`src/rtl/jclock_stepper_pkg.sv`:
```
// Shared types and constants for the CPU timing stage: FSM encodings,
// quarter-phase codes and the per-quarter enable/set phase lookups.
package jclk_pkg;

  typedef enum logic [1:0] {
    S_IDLE  = 2'd0,
    S_RUN   = 2'd1,
    S_SSTEP = 2'd2
  } state_e;

  localparam logic [1:0] IDLE  = S_IDLE;
  localparam logic [1:0] RUN   = S_RUN;
  localparam logic [1:0] SSTEP = S_SSTEP;

  localparam logic [1:0] Q0 = 2'd0;
  localparam logic [1:0] Q1 = 2'd1;
  localparam logic [1:0] Q2 = 2'd2;
  localparam logic [1:0] Q3 = 2'd3;

  // Bit n of each lookup is the phase level during quarter n.
  localparam logic [3:0] CLKE_LUT = 4'b0111;
  localparam logic [3:0] CLKS_LUT = 4'b0010;

  function automatic logic phase_bit(input logic [3:0] lut, input logic [1:0] q);
    return lut[q];
  endfunction

endpackage

```
`src/rtl/jclock_stepper_if.sv`:
```
// Control/timing bundle between the CPU control logic (master) and the
// timing stage (slave).
interface jclock_stepper_if #(
  parameter int STEPS = 6
);
  // run/halt/step_clr are levels sampled on every rising clk edge; step_req is
  // a 1-clk pulse honoured only while the stage is idle and never queued.
  // There is no back-pressure: every output is a registered level or pulse.
  logic             run;
  logic             step_req;
  logic             halt;
  logic             step_clr;
  logic             clke;
  logic             clks;
  logic [STEPS-1:0] steps;
  logic             cycle_done;
  logic             running;
  logic [1:0]       dbg_state;

  modport master (
    output run, step_req, halt, step_clr,
    input  clke, clks, steps, cycle_done, running, dbg_state
  );

  modport slave (
    input  run, step_req, halt, step_clr,
    output clke, clks, steps, cycle_done, running, dbg_state
  );

endinterface

```
`src/rtl/jclock_stepper_jstepper.sv`:
```
// One-hot instruction step ring: rotates left on advance, clear forces step 1.
// Reset and clear both land on bit0 so the vector is never zero or multi-hot.
module jstepper #(
  parameter int STEPS = 6
) (
  input  logic             clk,
  input  logic             rst_n,
  input  logic             adv,
  input  logic             clr,
  output logic [STEPS-1:0] steps
);

  localparam logic [STEPS-1:0] STEP1 = {{(STEPS-1){1'b0}}, 1'b1};

  always_ff @(posedge clk or negedge rst_n) begin
    if (!rst_n) begin
      steps <= STEP1;
    end else if (clr) begin
      steps <= STEP1;
    end else if (adv) begin
      steps <= {steps[STEPS-2:0], steps[STEPS-1]};
    end
  end

endmodule

```
`src/rtl/jclock_stepper.sv`:
```
// CPU timing stage: run/single-step/halt FSM, quarter-phase divider and
// registered clke/clks decode driving the one-hot step ring.
module jclock_stepper #(
  parameter int STEPS = 6,
  parameter int DIV   = 1
) (
  input  logic            clk,
  input  logic            rst_n,
  jclock_stepper_if.slave bus
);

  import jclk_pkg::*;

  localparam int            CW       = (DIV > 1) ? $clog2(DIV) : 1;
  localparam logic [CW-1:0] CNT_LAST = CW'(DIV - 1);

  logic [1:0]    state_q, state_d;
  logic [1:0]    q_q, q_d;
  logic [CW-1:0] cnt_q, cnt_d;
  logic          clke_q, clks_q, done_q, running_q;
  logic          cycle_end;
  logic          active_d;

  // Next-state logic; outputs are registered from the *next* state so every
  // phase level changes cleanly on the same edge as the quarter itself.
  always_comb begin
    state_d   = state_q;
    q_d       = q_q;
    cnt_d     = cnt_q;
    cycle_end = 1'b0;
    case (state_q)
      IDLE: begin
        q_d   = Q0;
        cnt_d = '0;
        if (bus.run && !bus.halt) begin
          state_d = RUN;
        end else if (bus.step_req && !bus.halt) begin
          state_d = SSTEP;
        end
      end
      RUN, SSTEP: begin
        if (cnt_q == CNT_LAST) begin
          cnt_d = '0;
          if (q_q == Q3) begin
            cycle_end = 1'b1;
            q_d       = Q0;
            if (!(state_q == RUN && bus.run && !bus.halt)) begin
              state_d = IDLE;
            end
          end else begin
            q_d = q_q + 2'd1;
          end
        end else begin
          cnt_d = cnt_q + CW'(1);
        end
      end
      default: begin
        state_d = IDLE;
        q_d     = Q0;
        cnt_d   = '0;
      end
    endcase
  end

  assign active_d = (state_d != IDLE);

  always_ff @(posedge clk or negedge rst_n) begin
    if (!rst_n) begin
      state_q   <= IDLE;
      q_q       <= Q0;
      cnt_q     <= '0;
      clke_q    <= 1'b0;
      clks_q    <= 1'b0;
      done_q    <= 1'b0;
      running_q <= 1'b0;
    end else begin
      state_q   <= state_d;
      q_q       <= q_d;
      cnt_q     <= cnt_d;
      clke_q    <= active_d && phase_bit(CLKE_LUT, q_d);
      clks_q    <= active_d && phase_bit(CLKS_LUT, q_d);
      done_q    <= active_d && (q_d == Q3) && (cnt_d == CNT_LAST);
      running_q <= active_d;
    end
  end

  jstepper #(
    .STEPS(STEPS)
  ) u_stepper (
    .clk   (clk),
    .rst_n (rst_n),
    .adv   (cycle_end),
    .clr   (cycle_end && bus.step_clr),
    .steps (bus.steps)
  );

  assign bus.clke       = clke_q;
  assign bus.clks       = clks_q;
  assign bus.cycle_done = done_q;
  assign bus.running    = running_q;
  assign bus.dbg_state  = state_q;

endmodule

```
`src/flat_wrapper.sv`:
```
// flat-port wrapper written by rule: the top's interface ports become plain ports
module jclock_stepper_flat import jclk_pkg::*;
#(
  parameter int STEPS = 6,
  parameter int DIV   = 1
)
  (clk, rst_n, bus_run, bus_step_req, bus_halt, bus_step_clr, bus_clke, bus_clks, bus_steps, bus_cycle_done, bus_running, bus_dbg_state);
  jclock_stepper_if #(.STEPS(STEPS)) bus_i ();
  input  logic clk;
  input  logic rst_n;
  input wire logic [$bits(bus_i.run)-1:0] bus_run;
  input wire logic [$bits(bus_i.step_req)-1:0] bus_step_req;
  input wire logic [$bits(bus_i.halt)-1:0] bus_halt;
  input wire logic [$bits(bus_i.step_clr)-1:0] bus_step_clr;
  output wire logic [$bits(bus_i.clke)-1:0] bus_clke;
  output wire logic [$bits(bus_i.clks)-1:0] bus_clks;
  output wire logic [$bits(bus_i.steps)-1:0] bus_steps;
  output wire logic [$bits(bus_i.cycle_done)-1:0] bus_cycle_done;
  output wire logic [$bits(bus_i.running)-1:0] bus_running;
  output wire logic [$bits(bus_i.dbg_state)-1:0] bus_dbg_state;
  assign bus_i.run = bus_run;
  assign bus_i.step_req = bus_step_req;
  assign bus_i.halt = bus_halt;
  assign bus_i.step_clr = bus_step_clr;
  assign bus_clke = bus_i.clke;
  assign bus_clks = bus_i.clks;
  assign bus_steps = bus_i.steps;
  assign bus_cycle_done = bus_i.cycle_done;
  assign bus_running = bus_i.running;
  assign bus_dbg_state = bus_i.dbg_state;
  jclock_stepper #(.STEPS(STEPS), .DIV(DIV)) u_core (.clk(clk), .rst_n(rst_n), .bus(bus_i));
endmodule
```
`config.mk`:
```
export PLATFORM = ihp-sg13g2
export DESIGN_NAME = jclock_stepper_flat
export DESIGN_NICKNAME = d
export VERILOG_FILES = /design/src/rtl/jclock_stepper_pkg.sv /design/src/rtl/jclock_stepper_if.sv /design/src/rtl/jclock_stepper_jstepper.sv /design/src/rtl/jclock_stepper.sv /design/src/flat_wrapper.sv
export SDC_FILE = /design/constraint.sdc
export NUM_CORES = 1
export LEC_CHECK = 0
export BUFFER_PORTS_ARGS = -buffer_cell sg13g2_buf_1
export CAP_MARGIN = 10
export CORE_AREA = 20 20 83 86
export DETAILED_ROUTE_END_ITERATION = 7
export DIE_AREA = 0 0 103 106
export GPL_TIMING_DRIVEN = 0
export HOLD_SLACK_MARGIN = 0.08
export PLACE_DENSITY = 0.58
export SLEW_MARGIN = 5
export SYNTH_ARGS = -nofsm -noshare
export SYNTH_HDL_FRONTEND = slang
export SYNTH_SLANG_ARGS = --single-unit
```
`constraint.sdc`:
```
create_clock -name clk -period 0.8 [get_ports clk]
set_input_delay 0.04 -clock clk [delete_from_list [all_inputs] [get_ports clk]]
set_output_delay 0.04 -clock clk [all_outputs]
set_load 0.1 [all_outputs]
```
==> results by group, run 1 <==
Layout
  – Share of cells above drive strength 1: 30.1%
  – Area of the multi-input gates: between 300 and 400 um2
  – Storage cell area: 693 um2
  – Fill cell count: around 250
  – Syn-to-layout area delta: 29.4%
  – Final Instance Count excl. Fillers: 83
  – Ant diodes: 0
  – Post-layout util: 36.6%
  – Final nets: 90

Worst setup path
  – Crit Path Class: flop to flop
  – Crit start category: flop
  – Critical path peak fanout: 6
  – Critical Path End Type: flop
  – Worst R2R Setup Slack: -40 ps
  – Required time of the worst setup path: 870 ps
  – Arrival @ worst endpoint: 910 ps

Global routing
  – Most Crowded Layer GR: Metal2
  – Grt total ovfl: 0
  – Grt Metal2 use: 5.38%
  – Gr usage total: 2.59%
  – Largest net degree at the start of global routing: 9
  – Grt Metal4 use: 0%
  – Initial antenna violation count: 0
  – Vias in the first global route: between 400 and 500
  – GR Layer Usage Metal3: 5.00%
  – First-pass GRT wire length: around 3000 um

Floorplan
  – I/O pin cnt: 18
  – Tap cells: 0
  – Initial Utilization: 28.3%
  – Die area: 0.0109 mm2
  – Die H: 106 um
  – FP Rows: 16
  – Core footprint: 0.00377 mm2
  – Die W: 103 um

Clocking
  – CTS tree: done
  – CTS clk-pin slew, worst paths: 80 ps
  – TritonCTS Buffers: 3
  – CTS root buf: buf_2
  – H-tree levels: 1
  – Clock Sinks: 14
  – Clock Latency Late Sink: ~180 ps
  – Clock Tree Buf Depth: 2

Routing
  – Drt wl/cell: 22.9 um
  – Vias per Instance: 5.20
  – TritonRoute pass-1 iters: 4
  – Detailed Route WL: ~1900 um
  – # DRC: 0
  – Via count: 432
  – Iter 0 DRT Violations: 34
  – Remaining antenna violation count: 0

Logic synthesis
  – Most frequent cells after synthesis: 14 x dfrbpq_1, 6 x nor2b_1, 5 x mux2_1, 5 x nor2_1
  – Syn avg cell area: about 21 um2
  – Syn_nets: 57
  – Main synth FF type: dfrbpq_1
  – Register bit total from synthesis: 14
  – Post-synth top area share: 64.2%
  – Synth Cell Area: ~0.0011 mm2
  – Yosys warnings: 1
  – Top-count cell post-synth: dfrbpq_1
  – Leading area contributor after synthesis: dfrbpq_1
  – Synth unique cells: 16
  – Cells after Synth: 51
  – Top post-synthesis cells by area: dfrbpq_1 64%, mux2_1 8.5%, nor2b_1 5.1%
  – Post-synthesis sequential area ratio: between 60% and 70%

STA
  – Final setup fails: 8
  – RSZ-0062 raised after global routing: yes
  – Worst Max-Slew Pin Slew: 425 ps
  – Minimum clock period: 844 ps
  – F_max: 1180 MHz
  – Relative slew margins: 83.0%
  – Setup ws final: -44.0 ps
  – Final-report hold violation count: 0
  – Max-fanout violation count: 0
  – Clock Skews: 3.21 ps
  – Tcrit/Tclk final: 106%
  – Setup TNS Final: -294 ps
  – Slew Limit Fails: 0

Placement
  – DP HPWL: 1410 um
  – Placed Cells: 70
  – Routability cong.: 0.532
  – I/O Buffers: 17
  – Pre-CTS WS: -127 ps

Pwr
  – Power share of the combinational group: 45.5%
  – Sequential share of power: 46.9%
  – Sw Pwr: 1.19 mW
  – Internal power: 1.81 mW
  – VDD IR max: 10.5 mV
  – Sw Ratio: between 30% and 40%
  – Clk pwr share: 7.6%
  – Leak pwr: between 150 and 200 nW
  – Pwr/cell area: 2180 mW/mm2

Worst hold path
  – Worst hold path class: input pin to flop

Flow run
  – Max_cap viols: 0

Outcome
  – Failing checks: setup timing
  – Status: finished, violations left
-- metrics by stage --
stage	total power, mW	cell area (um2)	hold slack, ps
after global placement	2.57	1200	276
final	3.01	1380	92.8
after detailed placement	2.58	1210	284
after CTS	2.89	1320	90.1
after floorplan	2.37	1070	137
after global routing	3.13	1380	109
-- layout by cell type (no fill, tap or decap), drive strengths merged, types with 2 or more instances in the layout --
master	n
mux2	5
nor2b	6
xnor2	2
a22oi	2
nor2	6
dfrbpq	14
inv	4
buf	32
o21ai	4
nor3	2
-- power by group through the flow --
| stage | registers [mW] | logic (mW) | clock network (mW) |
|---|---|---|---|
| 6_report | 1.41 | 1.37 | 0.230 |
| 5_1_grt | 1.43 | 1.44 | 0.262 |
| 4_1_cts | 1.40 | 1.25 | 0.234 |
| 3_5_place_dp | 1.42 | 1.16 | 0 |
| 3_3_place_gp | 1.42 | 1.15 | 0 |
| 2_1_floorplan | 2.00 | 0.370 | 0 |
-- critical path, cell delays in order, from the launching register on --
cell and delay (ps):
dfrbpq_2 230, xnor2_1 110, buf_2 90, nor2_2 60
buf_8 90, mux2_1 150
-- cells by family (layout without fill, tap and decap cells) --
kind of cell / after synthesis / after routing / share of synthesized area (%)
buffers and inverters: 4 / 36 / 2.04
AOI/OAI and AO/OA: 8 / 8 / 7.46
and+or+nand+nor: 18 / 18 / 15.1
xor gates and xnor gates: 2 / 2 / 2.72
muxes: 5 / 5 / 8.49
DFF: 14 / 14 / 64.2
-- worst paths after layout --
| path | start | endpoint | depth (start not counted) |
|---|---|---|---|
| min in group asynchronous | rst_n | u_core.u_stepper.steps[4] | 2 |
| setup / recovery | u_core.bus.dbg_state[0] | u_core.u_stepper.steps[5] | 5 |
| max in group asynchronous | rst_n | u_core.u_stepper.steps[3] | 2 |
| hold reg to reg | u_core.q_q[0] | u_core.q_q[0] | 1 |
| setup reg to reg | u_core.bus.dbg_state[0] | u_core.u_stepper.steps[5] | 5 |
| hold / removal | bus_run | u_core.bus.dbg_state[1] | 4 |
-- area by class of cell --
class                   count  area share, %
repair buffers             28           18.9
inverters                   4           1.57
flip-flops and latches     14           50.1
multi-input cells          33           26.9
clock buffers               4           2.49
-- registers in the layout, indices dropped and copies added (netlist names) --
register                flops
u_core.q_q                  2
u_core.u_stepper.steps      6
u_core.bus.running          1
u_core.bus.clks             1
u_core.bus.cycle_done       1
u_core.bus.clke             1
u_core.bus.dbg_state        2
-- timing repair --
action	CTS	global route
endpoints found under the setup margin	13	18
hold buffers	0	0
gates resized for setup	5	14
pin swaps	2	5
setup buffers	6	3
-- metal layers --
layer   vias up  wire (um)
Metal5        -          0
Metal4        0         12
Metal3        4       1020
Metal2      183        866
Metal1      245          -
No activity file was read; power rests on OpenSTA's default activity.
==> run 2: changes to the inputs <==
--- a/config.mk
+++ b/config.mk
@@ -12,8 +12,9 @@
 export DIE_AREA = 0 0 103 106
 export GPL_TIMING_DRIVEN = 0
 export HOLD_SLACK_MARGIN = 0.08
-export PLACE_DENSITY = 0.58
+export PLACE_DENSITY = 0.59
 export SLEW_MARGIN = 5
 export SYNTH_ARGS = -nofsm -noshare
 export SYNTH_HDL_FRONTEND = slang
+export SYNTH_HIERARCHICAL = 1
 export SYNTH_SLANG_ARGS = --single-unit
==> run 2 against run 1 <==
The run still ends with setup timing unresolved. Wire length up 11%. Synthesized cell count up 12%. Combinational power up 24%. Clock power down 2%. Critical path type unchanged. Register-to-register slack about the same. Maximum frequency up 0.44%. Cell count up 17%. Sequential power up 6%. Critical endpoint is now u_core/u_stepper/steps[1].
==> results by group, run 2 <==
Layout
  – Post-layout util: 40.5% (+3.8 points)
  – Final instance area: 0.00153 mm2 (+10%)
  – Ant diodes: 0 (unchanged)
  – Syn-to-layout area delta: 37.6%
  – Share of cells above drive strength 1: 34.0% (+3.9 points)
  – Commonest non-fill, non-tap cell in the layout: buf_1
  – Max reg flops: 6 (unchanged)
  – Largest Register: u_core/u_stepper/steps
  – Area of the multi-input gates: 410 um2 (+10%)
  – Final nets: 104 (+16%)
  – Fill cell count: 236 (-5.2%)
  – Storage cell area: 693 um2 (unchanged)
  – Final Instance Count excl. Fillers: 97 (+17%)
  – Most frequent cells in the layout: 22 x buf_1, 14 x buf_2, 10 x dfrbpq_1

Floorplan
  – Core footprint: 0.00377 mm2 (unchanged)
  – Initial Utilization: 29.4% (+1.1 points)
  – Die H: 106 um (unchanged)
  – Tap cells: 0 (unchanged)
  – Die area: 0.0109 mm2 (unchanged)
  – Die W: 103 um (unchanged)
  – I/O pin cnt: 18 (unchanged)
  – FP Rows: 16 (unchanged)

Global routing
  – Gr usage total: 2.75% (+0.15 points)
  – Largest net degree at the start of global routing: 9 (unchanged)
  – First-pass GRT wire length: 3220 um (+9.6%)
  – Vias in the first global route: 513 (+8.0%)
  – Initial antenna violation count: 0 (unchanged)
  – Grt total ovfl: 0 (unchanged)

Routing
  – Iter 0 DRT Violations: 53 (+56%)
  – Drt wl/cell: 21.7 um (-5.3%)
  – Via count: 513 (+19%)
  – Vias per Instance: 5.29 (+1.6%)
  – TritonRoute pass-1 iters: 4 (unchanged)
  – # DRC: 0 (unchanged)
  – Remaining antenna violation count: 0 (unchanged)
  – Detailed Route WL: 2100 um (+11%)

Worst setup path
  – Slowest CP cell: dfrbpq_2
  – Critical Path End Type: flop
  – Critical path peak fanout: 8 (+2)
  – Crit path depth: 6 (+1)
  – Critical R2R Capture: u_core/u_stepper/steps[1]
  – Crit path buf inv count: 2 (unchanged)
  – Crit-path leading delay family: flip-flops
  – FF-to-FF path depth: 6 (+1)
  – Crit Path Class: flop to flop
  – Worst path max stage delay: 210 ps (-20 ps)
  – Reg2reg start: u_core/bus.dbg_state[0]
  – Crit path cell chain: xnor2_1 > nor2_2 > buf_8 > buf_16 > nand2b_1 > a21oi_2
  – Worst R2R Setup Slack: -40 ps (about the same)
  – Required time of the worst setup path: 860 ps (about the same)
  – Crit start category: flop
  – Arrival @ worst endpoint: 900 ps (about the same)

Clocking
  – CTS root buf: buf_2
  – CTS clk-pin slew, worst paths: 80 ps (about the same)
  – CTS tree: done
  – TritonCTS Buffers: 3 (unchanged)
  – Clock Latency Late Sink: 180 ps (about the same)
  – H-tree levels: 1 (unchanged)
  – Clock Tree Buf Depth: 2 (unchanged)
  – Clock Sinks: 14 (unchanged)

STA
  – Tcrit/Tclk final: 105% (-0.46 points)
  – Slew Limit Fails: 0 (unchanged)
  – F_max: 1190 MHz (+0.44%)
  – RSZ-0062 raised after global routing: yes
  – Final-report hold violation count: 0 (unchanged)
  – Clock Skews: 9.52 ps (+6.31 ps)
  – Max-fanout violation count: 0 (unchanged)
  – Minimum clock period: 840 ps (-3.67 ps)
  – Relative slew margins: 83.1% (+0.11 points)
  – WHS: 100 ps (+7.11 ps)
  – Worst Max-Slew Pin Slew: 423 ps (-2.82 ps)
  – Final setup fails: 8 (unchanged)
  – Setup ws final: -40.3 ps (+3.67 ps)

Outcome
  – Status: finished, violations left
  – Failing checks: setup timing

Logic synthesis
  – Top-count cell post-synth: dfrbpq_1
  – Main synth FF type: dfrbpq_1
  – Cells after Synth: 57 (+12%)
  – Post-synth top area share: 61.8% (-2.4 points)
  – Syn_nets: 63 (+11%)
  – Top post-synthesis cells by area: dfrbpq_1 62%, a21oi_1 5.7%, nand2b_1 4.9%
  – Register bit total from synthesis: 14 (unchanged)
  – Leading area contributor after synthesis: dfrbpq_1
  – Post-synthesis sequential area ratio: 61.8% (-2.4 points)
  – Yosys warnings: 5 (+4)
  – Most frequent cells after synthesis: 14 x dfrbpq_1, 7 x a21oi_1, 6 x nand2b_1, 5 x nand2_1, 4 x nor2_1
  – Syn avg cell area: 19.5 um2 (-7.0%)
  – Synth Cell Area: 0.00111 mm2 (+3.9%)
  – Synth unique cells: 18 (+2)

Worst hold path
  – Worst Hold Path Cells: 4 (unchanged)
  – Worst hold path class: input pin to flop
  – Hold Startpoint: bus_run
  – Sink of the worst hold path: u_core/bus.clke

Flow run
  – Max_cap viols: 0 (unchanged)

Placement
  – Placed Cells: 77 (+10%)
  – Pre-CTS WS: -254 ps (-127 ps)
  – I/O Buffers: 17 (unchanged)
  – DP HPWL: 1480 um (+4.5%)
  – Routability cong.: 0.525 (-1.2%)
  – Placed Area: 0.00126 mm2 (+4.0%)

Pwr
  – Sequential share of power: 43.6% (-3.3 points)
  – Pwr/cell area: 2230 mW/mm2 (+2.6%)
  – Leak pwr: 150 nW (-3.5%)
  – VDD IR max: 7.24 mV (-31%)
  – Internal power: 1.97 mW (+8.7%)
  – Clk pwr share: 6.6% (-1.0 points)
  – Power share of the combinational group: 49.8% (+4.3 points)
  – Sw Pwr: 1.44 mW (+20%)
  – Sw Ratio: 42.2% (+2.5 points)
-- run 2: cell types whose count changed in the layout (fill, tap and decap cells not counted), moves of 4 or more --
cell,previous run,this run
a21oi_1,1,6
nor2b_1,6,0
nand2b_1,1,6
nand2_1,0,4
buf_1,16,22
mux2_1,5,0
-- run 2: what timing repair did --
item,CTS,global route
setup endpoints to repair,13,15
gates resized for setup,21,6
hold buffers,1,0
endpoints found under the hold margin,2,0
pin swaps,9,7
setup buffers,12,5
-- run 2: worst max-delay path by stage --
stage / from / slack, ps / to
floorplan: u_core/bus.dbg_state[1] / -220 / u_core/u_stepper/steps[2]
global placement: u_core/bus.dbg_state[0] / -110 / u_core/u_stepper/steps[0]
detailed placement: u_core/bus.dbg_state[0] / -250 / u_core/u_stepper/steps[2]
CTS: u_core/bus.dbg_state[1] / -30 / u_core/bus.cycle_done
global route: u_core/bus.dbg_state[0] / -90 / u_core/u_stepper/steps[1]
finish: u_core/bus.dbg_state[0] / -40 / u_core/u_stepper/steps[1]
-- run 2: cell families (layout without fill, tap and decap cells) --
logic type | after synthesis | count (layout) | share of synthesized area, %
AOI/OAI and AO/OA | 9 | 9 | 7.84
xor gates and xnor gates | 2 | 2 | 2.61
buffers and inverters | 2 | 42 | 2.61
DFF | 14 | 14 | 61.8
and+or+nand+nor | 30 | 30 | 25.2
-- run 2: routing by layer --
layer	GRT usage (%)	share of wire, %	wire [um]	vias up
Metal2	6.44	51	1070	228
Metal5	0	0	0	-
Metal4	0	1.3	28	0
Metal1	-	-	-	279
Metal3	4.77	48	1010	6
-- run 2: per-stage QoR --
stage          TNS (ps)  power (mW)
2_1_floorplan     -1250        2.68
3_3_place_gp       -608        2.91
3_5_place_dp      -1310        2.93
4_1_cts            -131        3.37
5_1_grt            -587        3.55
6_report           -194        3.41
-- run 2: power by group through the flow --
stage	Combinational [mW]	Clock [mW]	Sequential, mW
global route	1.78	0.256	1.51
finish	1.70	0.225	1.49
CTS	1.64	0.234	1.50
floorplan	0.427	0	2.26
detailed placement	1.40	0	1.53
global placement	1.38	0	1.52
-- run 2: cell type report --
class	count	area share [%]
Sequential cell	14	45.4
Inverter	1	0.356
Buffer	1	1.54
Timing Repair Buffer	36	23.6
Multi-Input combinational cell	41	26.8
Clock buffer	4	2.26
-- run 2: worst min-delay path, delay by kind of cell --
kind / cells / cell delay, ps
simple gates: 2 / 80
buf+inv: 1 / 70
compound gates: 1 / 60
